===== config.mk =====
export PLATFORM = asap7
export DESIGN_NAME = branch_resolution_unit
export DESIGN_NICKNAME = d
export VERILOG_FILES = /design/src/rtl/branch_resolution_unit.sv
export SDC_FILE = /design/constraint.sdc
export NUM_CORES = 1
export LEC_CHECK = 0
export ABC_AREA = 0
export BUFFER_PORTS_ARGS = -buffer_cell BUFx4_ASAP7_75t_R
export CAP_MARGIN = 0
export CORE_ASPECT_RATIO = 1.75
export CORE_MARGIN = 1
export CORE_UTILIZATION = 44
export CORNER = TC
export DETAILED_ROUTE_END_ITERATION = 6
export PLACE_DENSITY = 0.77
export SLEW_MARGIN = 20
export SYNTH_ARGS = -nofsm -noshare
export SYNTH_HDL_FRONTEND = slang
export SYNTH_SLANG_ARGS = --single-unit
export TNS_END_PERCENT = 1

===== constraint.sdc =====
# times in ps, capacitances in fF
create_clock -name clk -period 180 [get_ports clk]
set_input_delay 36 -clock clk [delete_from_list [all_inputs] [get_ports clk]]
set_output_delay 36 -clock clk [all_outputs]
set_load 1 [all_outputs]

===== src/rtl/branch_resolution_unit.sv =====
// Branch resolution: turns the ID-stage taken/not-taken decision into SPARC delay-slot
// control (nPC redirect, delay-slot annul, DCTI-couple flag). Optional macro: BRANCH_STATS_EN.
module branch_resolution_unit #(
    parameter int ADDR_WIDTH = 32,
    parameter int CNT_WIDTH  = 16
) (
    input  logic                  clk,
    input  logic                  reset,
    input  logic                  stall,
    input  logic                  ID_branch_instr,
    input  logic [3:0]            cond,
    input  logic                  annul_bit,
    input  logic                  branch_out,
    input  logic [ADDR_WIDTH-1:0] branch_target,
    output logic                  npc_sel,
    output logic [ADDR_WIDTH-1:0] npc_target,
    output logic                  squash_ds,
    output logic                  dcti_couple
`ifdef BRANCH_STATS_EN
    ,
    output logic [CNT_WIDTH-1:0]  taken_count,
    output logic [CNT_WIDTH-1:0]  not_taken_count
`endif
);

    if (ADDR_WIDTH < 1 || CNT_WIDTH < 1) begin : g_param_check
        $error("branch_resolution_unit: widths must be positive");
    end

    typedef enum logic {
        IDLE  = 1'b0,
        DSLOT = 1'b1
    } state_t;

    localparam logic [3:0] COND_BN = 4'b0000;
    localparam logic [3:0] COND_BA = 4'b1000;

    state_t                state_q, state_d;
    logic                  npc_sel_q, npc_sel_d;
    logic [ADDR_WIDTH-1:0] target_q, target_d;
    logic                  squash_q, squash_d;
    logic                  dcti_q, dcti_d;
    logic                  taken_w;
    logic                  squash_w;

    // bn never redirects; a taken branch only annuls its slot when it is ba,a.
    always_comb begin
        taken_w  = branch_out & (cond != COND_BN);
        squash_w = taken_w ? ((cond == COND_BA) & annul_bit) : annul_bit;
    end

    always_comb begin
        state_d   = state_q;
        npc_sel_d = npc_sel_q;
        target_d  = target_q;
        squash_d  = squash_q;
        dcti_d    = 1'b0;
        unique case (state_q)
            IDLE: begin
                if (!stall && ID_branch_instr) begin
                    state_d   = DSLOT;
                    npc_sel_d = taken_w;
                    target_d  = branch_target;
                    squash_d  = squash_w;
                end
            end
            DSLOT: begin
                if (stall) begin
                    dcti_d = dcti_q;
                end else begin
                    // A branch in the delay slot is a DCTI couple unless that slot is annulled.
                    state_d   = IDLE;
                    npc_sel_d = 1'b0;
                    squash_d  = 1'b0;
                    dcti_d    = ID_branch_instr & ~squash_q;
                end
            end
            default: begin
                state_d   = IDLE;
                npc_sel_d = 1'b0;
                squash_d  = 1'b0;
            end
        endcase
    end

    always_ff @(posedge clk) begin
        if (reset) begin
            state_q   <= IDLE;
            npc_sel_q <= 1'b0;
            target_q  <= '0;
            squash_q  <= 1'b0;
            dcti_q    <= 1'b0;
        end else begin
            state_q   <= state_d;
            npc_sel_q <= npc_sel_d;
            target_q  <= target_d;
            squash_q  <= squash_d;
            dcti_q    <= dcti_d;
        end
    end

    assign npc_sel     = npc_sel_q;
    assign npc_target  = target_q;
    assign squash_ds   = squash_q;
    assign dcti_couple = dcti_q;

`ifdef BRANCH_STATS_EN
    logic [CNT_WIDTH-1:0] taken_cnt_q, taken_cnt_d;
    logic [CNT_WIDTH-1:0] nt_cnt_q, nt_cnt_d;
    logic                 capture_w;

    function automatic logic [CNT_WIDTH-1:0] sat_inc(input logic [CNT_WIDTH-1:0] v);
        return (&v) ? v : v + 1'b1;
    endfunction

    always_comb begin
        capture_w   = (state_q == IDLE) & ~stall & ID_branch_instr;
        taken_cnt_d = taken_cnt_q;
        nt_cnt_d    = nt_cnt_q;
        if (capture_w) begin
            if (taken_w) taken_cnt_d = sat_inc(taken_cnt_q);
            else         nt_cnt_d    = sat_inc(nt_cnt_q);
        end
    end

    always_ff @(posedge clk) begin
        if (reset) begin
            taken_cnt_q <= '0;
            nt_cnt_q    <= '0;
        end else begin
            taken_cnt_q <= taken_cnt_d;
            nt_cnt_q    <= nt_cnt_d;
        end
    end

    assign taken_count     = taken_cnt_q;
    assign not_taken_count = nt_cnt_q;
`endif

endmodule


==> results of run 1 <==
==> synth_stat cells, drive strengths merged <==
library cell / number
INV: 40
OA211: 33
OR3: 1
AND3: 2
AND2: 2
AND4: 1
BUF: 16
AO22: 2
OR4: 32
AOI21: 1
AO21: 1
NOR2: 2
DFFHQN: 36
OA21: 2
==> kinds of logic (layout without fill, tap and decap cells) <==
logic type             after synthesis  count (layout)  synth area share, %
buffers and inverters               56             134                 15.9
and+or+nand+nor                     40              41                 18.1
AOI/OAI and AO/OA                   39              39                 19.9
DFF                                 36              36                 46.2
==> tightest hold or removal path, stage by stage <==
cell    delay (ps)
BUFx4           21
NOR2x1           9
AO22x1          19
==> final timing paths <==
kind	start	endpoint	slack (ps)	cells past startpoint
setup / recovery	state_q$_SDFF_PP0_	npc_target[25]$_SDFFE_PP0P_	-1	4
hold / removal	reset	npc_sel$_SDFFE_PP0P_	15	3
setup reg to reg	state_q$_SDFF_PP0_	npc_target[25]$_SDFFE_PP0P_	-1	4
hold reg to reg	npc_target[20]$_SDFFE_PP0P_	npc_target[20]$_SDFFE_PP0P_	77	2
==> layout make-up <==
cell class              instances  share of cell area, %
flip-flops and latches         36                   31.5
repair buffers                 83                   27.7
multi-input cells              80                   26.5
well taps                      68                   5.94
inverters                      40                   5.77
clock buffers                   8                   1.88
repair inverters                3                  0.743
==> flip-flops by register name, indices dropped and copies added, names as in the netlist <==
register     flops
npc_sel          1
dcti_couple      1
npc_target      32
state_q          1
squash_ds        1
==> per-stage QoR <==
| step | area (sq um) | std cells | util, % | total power [W] | setup TNS, ps |
|---|---|---|---|---|---|
| CTS | 33.1 | 318 | 66.9 | 0.000508 | -0.980 |
| global placement | 31.2 | 302 | 62.9 | 0.000383 | -303 |
| finish | 33.4 | 318 | 67.3 | 0.000509 | -3.47 |
| global route | 33.4 | 318 | 67.3 | 0.000522 | -151 |
| detailed placement | 31.2 | 302 | 62.9 | 0.000383 | -358 |
| floorplan | 22.8 | 171 | - | 0.000333 | -93.6 |
==> repair_timing <==
item / in CTS / in global routing
gates resized for setup: 40 / 11
pin swaps: 1 / 0
endpoints found under the setup margin: 67 / 54
gates cloned: 4 / 0
hold buffers: 0 / 0
setup buffers: 4 / 0
==> power groups by stage <==
| stage | clock [W] | sequential (W) | combinational (W) |
|---|---|---|---|
| after CTS | 0.000126 | 0.000259 | 0.000123 |
| after detailed placement | 0 | 0.000270 | 0.000113 |
| after global routing | 0.000132 | 0.000260 | 0.000129 |
| after floorplan | 0 | 0.000269 | 0.0000634 |
| after global placement | 0 | 0.000270 | 0.000113 |
| final | 0.000126 | 0.000260 | 0.000124 |
==> layer usage <==
layer  global-route usage, %  wire length, microns  vias to the layer above
M1                         -                     -                      757
M2                      14.5                   182                      970
M3                      16.8                   278                      127
M4                      3.34                    44                       54
M5                      4.35                    47                        0
M6                         0                     0                        0
M7                         0                     0                        -
==> flow_summary_export.csv, run 1 <==
group,metric,value,unit
status,status,"complete, but fails checks",
status,violations,"setup timing",
clocking,numCtsBuffers,5,
floorplan,fp-row-count,34,
worst_setup_path,cp_top_family,"flip-flops",
drt,initialDrtViolationCount,60,
sta,setup_violations,4,
sta,finalClockSkew,3.92,ps
yosys,synth.yosys.seq_area_share,46.2,%
sta,finalHoldViolCount,0,
pwr,p_per_area,15300,mW/mm^2
pwr,p_switching,0.000131,W
clocking,cts_sinks,36,
yosys,ys_top_cells_by_area,"DFFHQNx1 (46%), OA211x2 (17%), OR4x1 (14%), INVx1 (7.1%), BUFx6f (3.8%)",
worst_setup_path,cp_max_fo,9,
final_layout,drive_gt1_share,56.8,%
drt,post-route-drc-count,0,
worst_setup_path,worstPathArrival,231,ps
worst_setup_path,worstPathRequired,230,ps
drt,drtAntennaViolNets,0,
clocking,htree_levels,2,
global_route,grt_max_degree,36,
pwr,switching_share,25.8,%
pwr,p_int,0.000378,W
final_layout,multi_input_area,8.84,sq um
clocking,cts_tree,"done",
pwr,p_leak,32.8,nW
pwr,seqPwrFrac,51.0,%
worst_setup_path,startpoint_type,"flip-flop",
drt,via_per_inst,6.00,
pwr,p_comb_share,24.3,%
sta,layout_min_cycle_time,181,ps
yosys,synthDistinctLibCells,20,
drt,wl_per_cell,1.74,microns
sta,worst_pin_slew,65.6,ps
clocking,clock_latency,52,ps
sta,whs,15.2,ps
final_layout,fill_cells,265,
sta,slew_headroom,79.5,%
final_layout,mostFrequentLayoutCells,"BUFx4 (41), DFFHQNx1 (35), INVx1 (33), OA211x2 (33)",
placed_design,port_buffers,76,
floorplan,die_area,85.6,sq um
worst_setup_path,path_buf_inv,2,
worst_setup_path,max_stage_delay,62,ps
yosys,syn_avg_cell_area,0.133,sq um
sta,timing.final.crit_share,101,%
yosys,synth-seq-cells,36,
pwr,pwr-share-clk,24.7,%
worst_setup_path,critical_path_class,"reg -> reg",
placed_design,pre_cts_ws,-12.2,ps
sta,clock.fmax,5520,MHz
floorplan,die_x,7.43,microns
global_route,gr-total-overflow,0,
yosys,synth_nets,213,
yosys,synthesis.area,22.7,sq um
clocking,cts_buffer_depth,2,
final_layout,syn2layout_area_growth,46.7,%
sta,rsz0062_at_grt,"yes",
floorplan,core,49.6,sq um
global_route,grtUsageTotal,7.99,%
placed_design,gp_congestion,0.508,
global_route,grt_first_pass_wirelength,889,microns
drt,routed_wl,552,microns
drt,drt_first_pass_iters,3,
sta,slew_violations,0,
final_layout,final_common_cell,"BUFx4",
worst_setup_path,end_kind,"flip-flop",
min_path,hp-class,"in -> reg",
floorplan,start_util,45.9,%
sta,worst_slack,-1.25,ps
floorplan,boundaryPins,77,
final_layout,register_area,10.5,sq um
pwr,ir_worst_vdd,9670,uV
placed_design,dpl.hpwl,378,microns
yosys,yosys.area.top_type,"DFFHQNx1",
drt,vias,1908,
yosys,yosysTopAreaCellShare,46.2,%
final_layout,fin_nets,291,
floorplan,chipHeight,11.5,microns
clocking,ctsRootBufferMaster,"BUFx2",
clocking,path_clk_slew,33,ps
yosys,synth_warnings,1,
worst_setup_path,crit_chain,"BUFx6f -> INVx4 -> OR4x1 -> OA211x2",
yosys,syn_inst,171,
flow_run,cap_violations,0,
final_layout,n_antenna_cell,0,
worst_setup_path,cp_slowest_cell,"DFFHQNx2",
global_route,grt_pass1_vias,1933,
No activity file was read; power rests on OpenSTA's default activity.
==> run 2: changes to the inputs <==
--- a/config.mk
+++ b/config.mk
@@ -9,7 +9,7 @@
 export BUFFER_PORTS_ARGS = -buffer_cell BUFx4_ASAP7_75t_R
 export CAP_MARGIN = 0
 export CORE_ASPECT_RATIO = 1.75
-export CORE_MARGIN = 1
+export CORE_MARGIN = 0.5
 export CORE_UTILIZATION = 44
 export CORNER = TC
 export DETAILED_ROUTE_END_ITERATION = 6
==> constraint.sdc (replaced) <==
# times in ps, capacitances in fF
create_clock -name clk -period 180 [get_ports clk]
set_input_delay 0 -clock clk [delete_from_list [all_inputs] [get_ports clk]]
set_output_delay 0 -clock clk [all_outputs]
set_load 1 [all_outputs]
==> run 2 against run 1 <==
  * Wire length decreased by 6.5%
  * Utilization increased by 2.1 points
  * Clock power increased by 53%
  * First-iteration DRC count increased by 3.3%
  * The flow now finishes without violations
  * Critical path type unchanged
  * Fmax increased by 1.9%
  * Global-route usage increased by 1.3 points
  * Critical endpoint is now npc_target[20]$_SDFFE_PP0P_
  * Non-clock buffer count increased by 28
  * Largest cell class unchanged
  * Cell area increased by 5.1%
==> flow_summary_export.csv, run 2 (synthesized netlist as in run 1, its figures left out) <==
group,metric,value,unit
clocking,cts_sinks,36,
placed_design,dpl_cell_area,31.2,sq um
flow_run,cap_violations,0,
worst_setup_path,max_stage_delay,65,ps
drt,via_per_inst,5.72,
sta,setup_violations,0,
clocking,cts_buffer_depth,2,
worst_setup_path,startpoint_type,"flip-flop",
final_layout,mostFrequentLayoutCells,"BUFx4 (76), INVx1 (37), DFFHQNx1 (35)",
clocking,numCtsBuffers,5,
sta,finalHoldViolCount,0,
sta,finalClockSkew,4.21,ps
final_layout,fill_cells,270,
final_layout,drive_gt1_share,59.7,%
pwr,ir_worst_vdd,9400,uV
sta,fin_setup_tns,0,ps
floorplan,die_area,67.6,sq um
final_layout,largest_reg_flops,32,
global_route,gr-total-overflow,0,
pwr,power.total,0.000579,W
worst_setup_path,critical_path_class,"reg -> reg",
pwr,switching_share,23.6,%
drt,initialDrtViolationCount,62,
floorplan,boundaryPins,77,
pwr,seqPwrFrac,44.8,%
drt,drt_first_pass_iters,4,
clocking,path_clk_slew,35,ps
sta,worst_pin_slew,61.2,ps
final_layout,n_antenna_cell,0,
clocking,cts_tree,"done",
sta,layout_min_cycle_time,178,ps
placed_design,pre_cts_ws,-8.40,ps
global_route,grtUsageTotal,9.26,%
worst_setup_path,cp_top_family,"flip-flops",
pwr,pwr-share-clk,33.3,%
worst_setup_path,end_kind,"flip-flop",
clocking,ctsRootBufferMaster,"BUFx2",
drt,wl_m3,277,microns
sta,slew_violations,0,
pwr,p_switching,0.000137,W
worst_setup_path,crit_chain,"BUFx6f -> INVx4 -> OR4x1 -> OA211x2",
worst_setup_path,worstPathRequired,230,ps
drt,post-route-drc-count,0,
global_route,grt_first_pass_wirelength,807,microns
status,status,"complete, no violations",
placed_design,dpl.hpwl,329,microns
floorplan,chipHeight,10.5,microns
pwr,p_int,0.000442,W
final_layout,postLayoutCellArea,35.1,sq um
clocking,htree_levels,2,
drt,drtAntennaViolNets,0,
drt,wl_per_cell,1.48,microns
final_layout,final_common_cell,"BUFx4",
sta,timing.final.crit_share,98.8,%
worst_setup_path,cp_slowest_cell,"DFFHQNx2",
drt,wl_m4,40,microns
min_path,hp-class,"in -> reg",
drt,wl_m2,164,microns
clocking,clock_latency,52,ps
final_layout,fin_nets,319,
sta,clock.fmax,5620,MHz
placed_design,gp_congestion,0.525,
floorplan,start_util,45.0,%
pwr,p_per_area,16500,mW/mm^2
final_layout,syn2layout_area_growth,54.1,%
pwr,p_comb_share,22.0,%
sta,worst_slack,2.16,ps
worst_setup_path,worstPathArrival,228,ps
final_layout,stdcell_count,348,
global_route,grt_pass1_vias,1952,
drt,routed_wl,516,microns
sta,rsz0062_at_grt,"no",
floorplan,die_x,6.43,microns
global_route,grt_max_degree,36,
pwr,p_leak,33.6,nW
floorplan,core,50.5,sq um
placed_design,dpl.cell_count,305,
floorplan,fp-row-count,35,
placed_design,port_buffers,76,
worst_setup_path,path_buf_inv,2,
worst_setup_path,cp_max_fo,9,
drt,vias,1991,
sta,slew_headroom,80.9,%
## run 2: area by class of cell
| type | count | area, sq um | area share, % |
|---|---|---|---|
| Clock buffer | 7 | 1.01 | 2.87 |
| Inverter | 40 | 1.85 | 5.28 |
| Sequential cell | 36 | 10.5 | 30.0 |
| Clock inverter | 1 | 0.0729 | 0.208 |
| Timing Repair inverter | 3 | 0.219 | 0.624 |
| Multi-Input combinational cell | 80 | 8.84 | 25.2 |
| Timing Repair Buffer | 111 | 10.5 | 30.0 |
| Tap cell | 70 | 2.04 | 5.82 |
## run 2: timing repair
action                     CTS  global route
hold endpoints to repair     3            20
gates resized for setup      5             0
setup buffers                2             0
setup endpoints to repair   32             0
hold buffers                 9            20
## run 2: worst min-delay path, delay by kind of cell
family | cells | cell delay [ps]
compound gates | 1 | 22
buf+inv | 1 | 19
simple gates | 1 | 13
## run 2: stage by stage
stage | utilization (%) | hold slack [ps]
final | 69.4 | 2.00
after global routing | 69.4 | 0.0148
after CTS | 66.5 | 0.307
after detailed placement | 61.7 | 38.5
after global placement | 61.7 | 39.1
after floorplan | - | 12.6
## run 2: path summary, 6_finish.rpt
| check | start | to | slack (ps) | cells after the start |
|---|---|---|---|---|
| setup reg to reg | state_q$_SDFF_PP0_ | npc_target[20]$_SDFFE_PP0P_ | 2 | 4 |
| hold reg to reg | npc_sel$_SDFFE_PP0P_ | npc_sel$_SDFFE_PP0P_ | 73 | 2 |
| setup / recovery | state_q$_SDFF_PP0_ | npc_target[20]$_SDFFE_PP0P_ | 2 | 4 |
| hold / removal | branch_target[25] | npc_target[25]$_SDFFE_PP0P_ | 2 | 3 |
## run 2: layer usage
metal  track usage, %  vias up  part of all wire (%)
M1                  -      813                     -
M2               17.2     1000                    32
M3               20.2      128                    54
M4               3.35       50                   7.8
M5               3.98        0                   6.4
M6                  0        0                     0
M7                  0        -                     0
## run 2: power groups by stage
| stage | combinational (W) | sequential [W] | clock (W) |
|---|---|---|---|
| after CTS | 0.000120 | 0.000259 | 0.000193 |
| after detailed placement | 0.000112 | 0.000270 | 0 |
| after global placement | 0.000112 | 0.000270 | 0 |
| after floorplan | 0.0000634 | 0.000269 | 0 |
| final | 0.000127 | 0.000259 | 0.000193 |
| after global routing | 0.000133 | 0.000260 | 0.000202 |
==> run 3: changes to the inputs <==
==> constraint.sdc (replaced) <==
# times in ps, capacitances in fF
create_clock -name clk -period 180 [get_ports clk]
set_input_delay 36 -clock clk [delete_from_list [all_inputs] [get_ports clk]]
set_output_delay 36 -clock clk [all_outputs]
set_load 1 [all_outputs]
==> run 3 against run 2 <==
  * Largest power group unchanged
  * Sequential share of layout area grew 1.5 points
  * The run now ends with setup timing unresolved
  * Highest routed layer unchanged
  * Critical path depth decreased by 2
  * Non-clock buffer count is 27 lower
==> flow_summary_export.csv, run 3 (synthesized netlist as in run 1, its figures left out) <==
group,metric,value,unit
status,status,"complete, but fails checks",
status,violations,"setup timing",
worst_setup_path,worstPathRequired,144,ps
clocking,cts_buffer_depth,2,
floorplan,die_x,6.43,microns
placed_design,dpl.cell_count,306,
worst_setup_path,end_kind,"primary output",
floorplan,die_area,67.6,sq um
worst_setup_path,worstPathArrival,151,ps
sta,clock.fmax,5350,MHz
floorplan,boundaryPins,77,
drt,drtAntennaViolNets,0,
sta,timing.final.crit_share,104,%
drt,post-route-drc-count,0,
worst_setup_path,max_stage_delay,61,ps
sta,slew_violations,0,
drt,via_per_inst,6.03,
global_route,grt_max_degree,36,
pwr,ir_worst_vdd,10200,uV
worst_setup_path,r2r_start,"state_q$_SDFF_PP0_",
sta,rsz0062_at_grt,"yes",
sta,worst_slack,-6.88,ps
floorplan,chipHeight,10.5,microns
drt,drt_first_pass_iters,3,
global_route,grt_pass1_vias,1900,
floorplan,core,50.5,sq um
pwr,p_leak,33.0,nW
worst_setup_path,crit_chain,"INVx1 -> BUFx4f",
sta,slew_headroom,80.7,%
worst_setup_path,cp_slowest_cell,"DFFHQNx1",
global_route,grt_first_pass_wirelength,837,microns
placed_design,dpl.hpwl,332,microns
drt,vias,1923,
floorplan,start_util,45.0,%
clocking,htree_levels,2,
final_layout,fin_nets,291,
drt,wl_per_cell,1.58,microns
floorplan,fp-row-count,35,
sta,worst_pin_slew,61.7,ps
final_layout,mostFrequentLayoutCells,"BUFx4 (41), DFFHQNx1 (35), OA211x2 (33)",
final_layout,fill_cells,295,
clocking,ctsRootBufferMaster,"BUFx2",
clocking,path_clk_slew,34,ps
worst_setup_path,cp_max_fo,2,
placed_design,port_buffers,76,
clocking,cts_tree,"done",
sta,finalHoldViolCount,0,
final_layout,stdcell_count,319,
worst_setup_path,r2r_cells,4,
final_layout,largest_reg_flops,32,
clocking,clock_latency,52,ps
drt,routed_wl,505,microns
final_layout,final_common_cell,"BUFx4",
min_path,holdPathStages,3,
final_layout,n_antenna_cell,0,
final_layout,drive_gt1_share,57.8,%
placed_design,gp_congestion,0.526,
sta,setup_violations,10,
min_path,hold_end,"npc_sel$_SDFFE_PP0P_",
sta,layout_min_cycle_time,187,ps
worst_setup_path,r2r_end,"npc_target[31]$_SDFFE_PP0P_",
worst_setup_path,critical_path_class,"reg -> out",
global_route,grtUsageTotal,9.59,%
clocking,cts_sinks,36,
min_path,hp-class,"in -> reg",
global_route,gr-total-overflow,0,
pwr,p_per_area,15400,mW/mm^2
worst_setup_path,startpoint_type,"flip-flop",
final_layout,syn2layout_area_growth,47.0,%
clocking,numCtsBuffers,5,
clocking,cts_hold_buf,0,
worst_setup_path,reg2reg_slack,-2,ps
flow_run,cap_violations,0,
min_path,hold_start,"reset",
sta,fin_setup_tns,-13.1,ps
drt,initialDrtViolationCount,82,
sta,finalClockSkew,5.35,ps
[run 3: changes by cell type in the layout (fill, tap and decap cells not counted)]
| cell | delta |
|---|---|
| BUFx6f | +6 |
| INVx5 | +2 |
| INVx2 | +6 |
| INVx1 | -7 |
| INVx3 | -1 |
| BUFx24 | -1 |
| BUFx4f | +29 |
| INVx4 | -2 |
| BUFx4 | -35 |
| BUFx2 | -28 |
| BUFx3 | +2 |
[run 3: routing by layer]
metal  track usage [%]  vias to the layer above  routed length, microns
M1                   -                      756                       -
M2                19.3                      973                     169
M3                19.5                      144                     260
M4                3.41                       50                      42
M5                4.59                        0                      32
M6                   0                        0                       0
M7                   0                        -                       0
[run 3: worst max-delay path: cells and delay by family, from the launching register on]
family | cells | cell delay (ps)
flip-flops | 1 | 61
buffers and inverters | 2 | 37
[run 3: what timing repair did]
item	CTS	global route
setup endpoints to repair	65	63
gates cloned	3	0
setup buffers	3	0
resized for setup	40	17
pin swaps	1	0
[run 3: through the flow]
stage,utilization [%],instance area [sq um],total power [W],hold WS (ps),setup slack [ps]
global route,66.2,33.4,0.000530,11.0,-15.3
CTS,65.5,33.1,0.000514,13.6,-5.16
detailed placement,61.9,31.3,0.000383,71.4,-8.46
floorplan,-,22.8,0.000333,48.6,-4.40
finish,66.2,33.4,0.000516,13.3,-6.88
global placement,61.9,31.3,0.000382,71.5,-6.14
[run 3: final cells by class]
type / instances / area (sq um) / share of cell area (%)
Clock buffer: 7 / 0.642 / 1.92
Inverter: 40 / 1.97 / 5.89
Multi-Input combinational cell: 80 / 8.84 / 26.4
Sequential cell: 36 / 10.5 / 31.4
Tap cell: 70 / 2.04 / 6.11
Timing Repair Buffer: 84 / 9.26 / 27.7
Timing Repair inverter: 2 / 0.175 / 0.523
[run 3: worst max path at each step]
stage                    startpoint                           to  slack, ps  depth (start not counted)
2_1_floorplan    state_q$_SDFF_PP0_  npc_target[31]$_SDFFE_PP0P_         -4                          4
3_3_place_gp     state_q$_SDFF_PP0_  npc_target[19]$_SDFFE_PP0P_         -6                          3
3_5_place_dp     state_q$_SDFF_PP0_  npc_target[23]$_SDFFE_PP0P_         -8                          3
4_1_cts        npc_sel$_SDFFE_PP0P_                      npc_sel         -5                          2
5_1_grt        npc_sel$_SDFFE_PP0P_                      npc_sel        -15                          2
6_report       npc_sel$_SDFFE_PP0P_                      npc_sel         -7                          2
[run 3: where the power goes]
group	internal [W]	switching (W)	total (W)	leakage [nW]
sequential	0.000255	0.00000528	0.000260	8.14
clock	0.0000570	0.0000760	0.000133	0.716
combinational	0.0000743	0.0000487	0.000123	24.1
total	0.000386	0.000130	0.000516	33.0
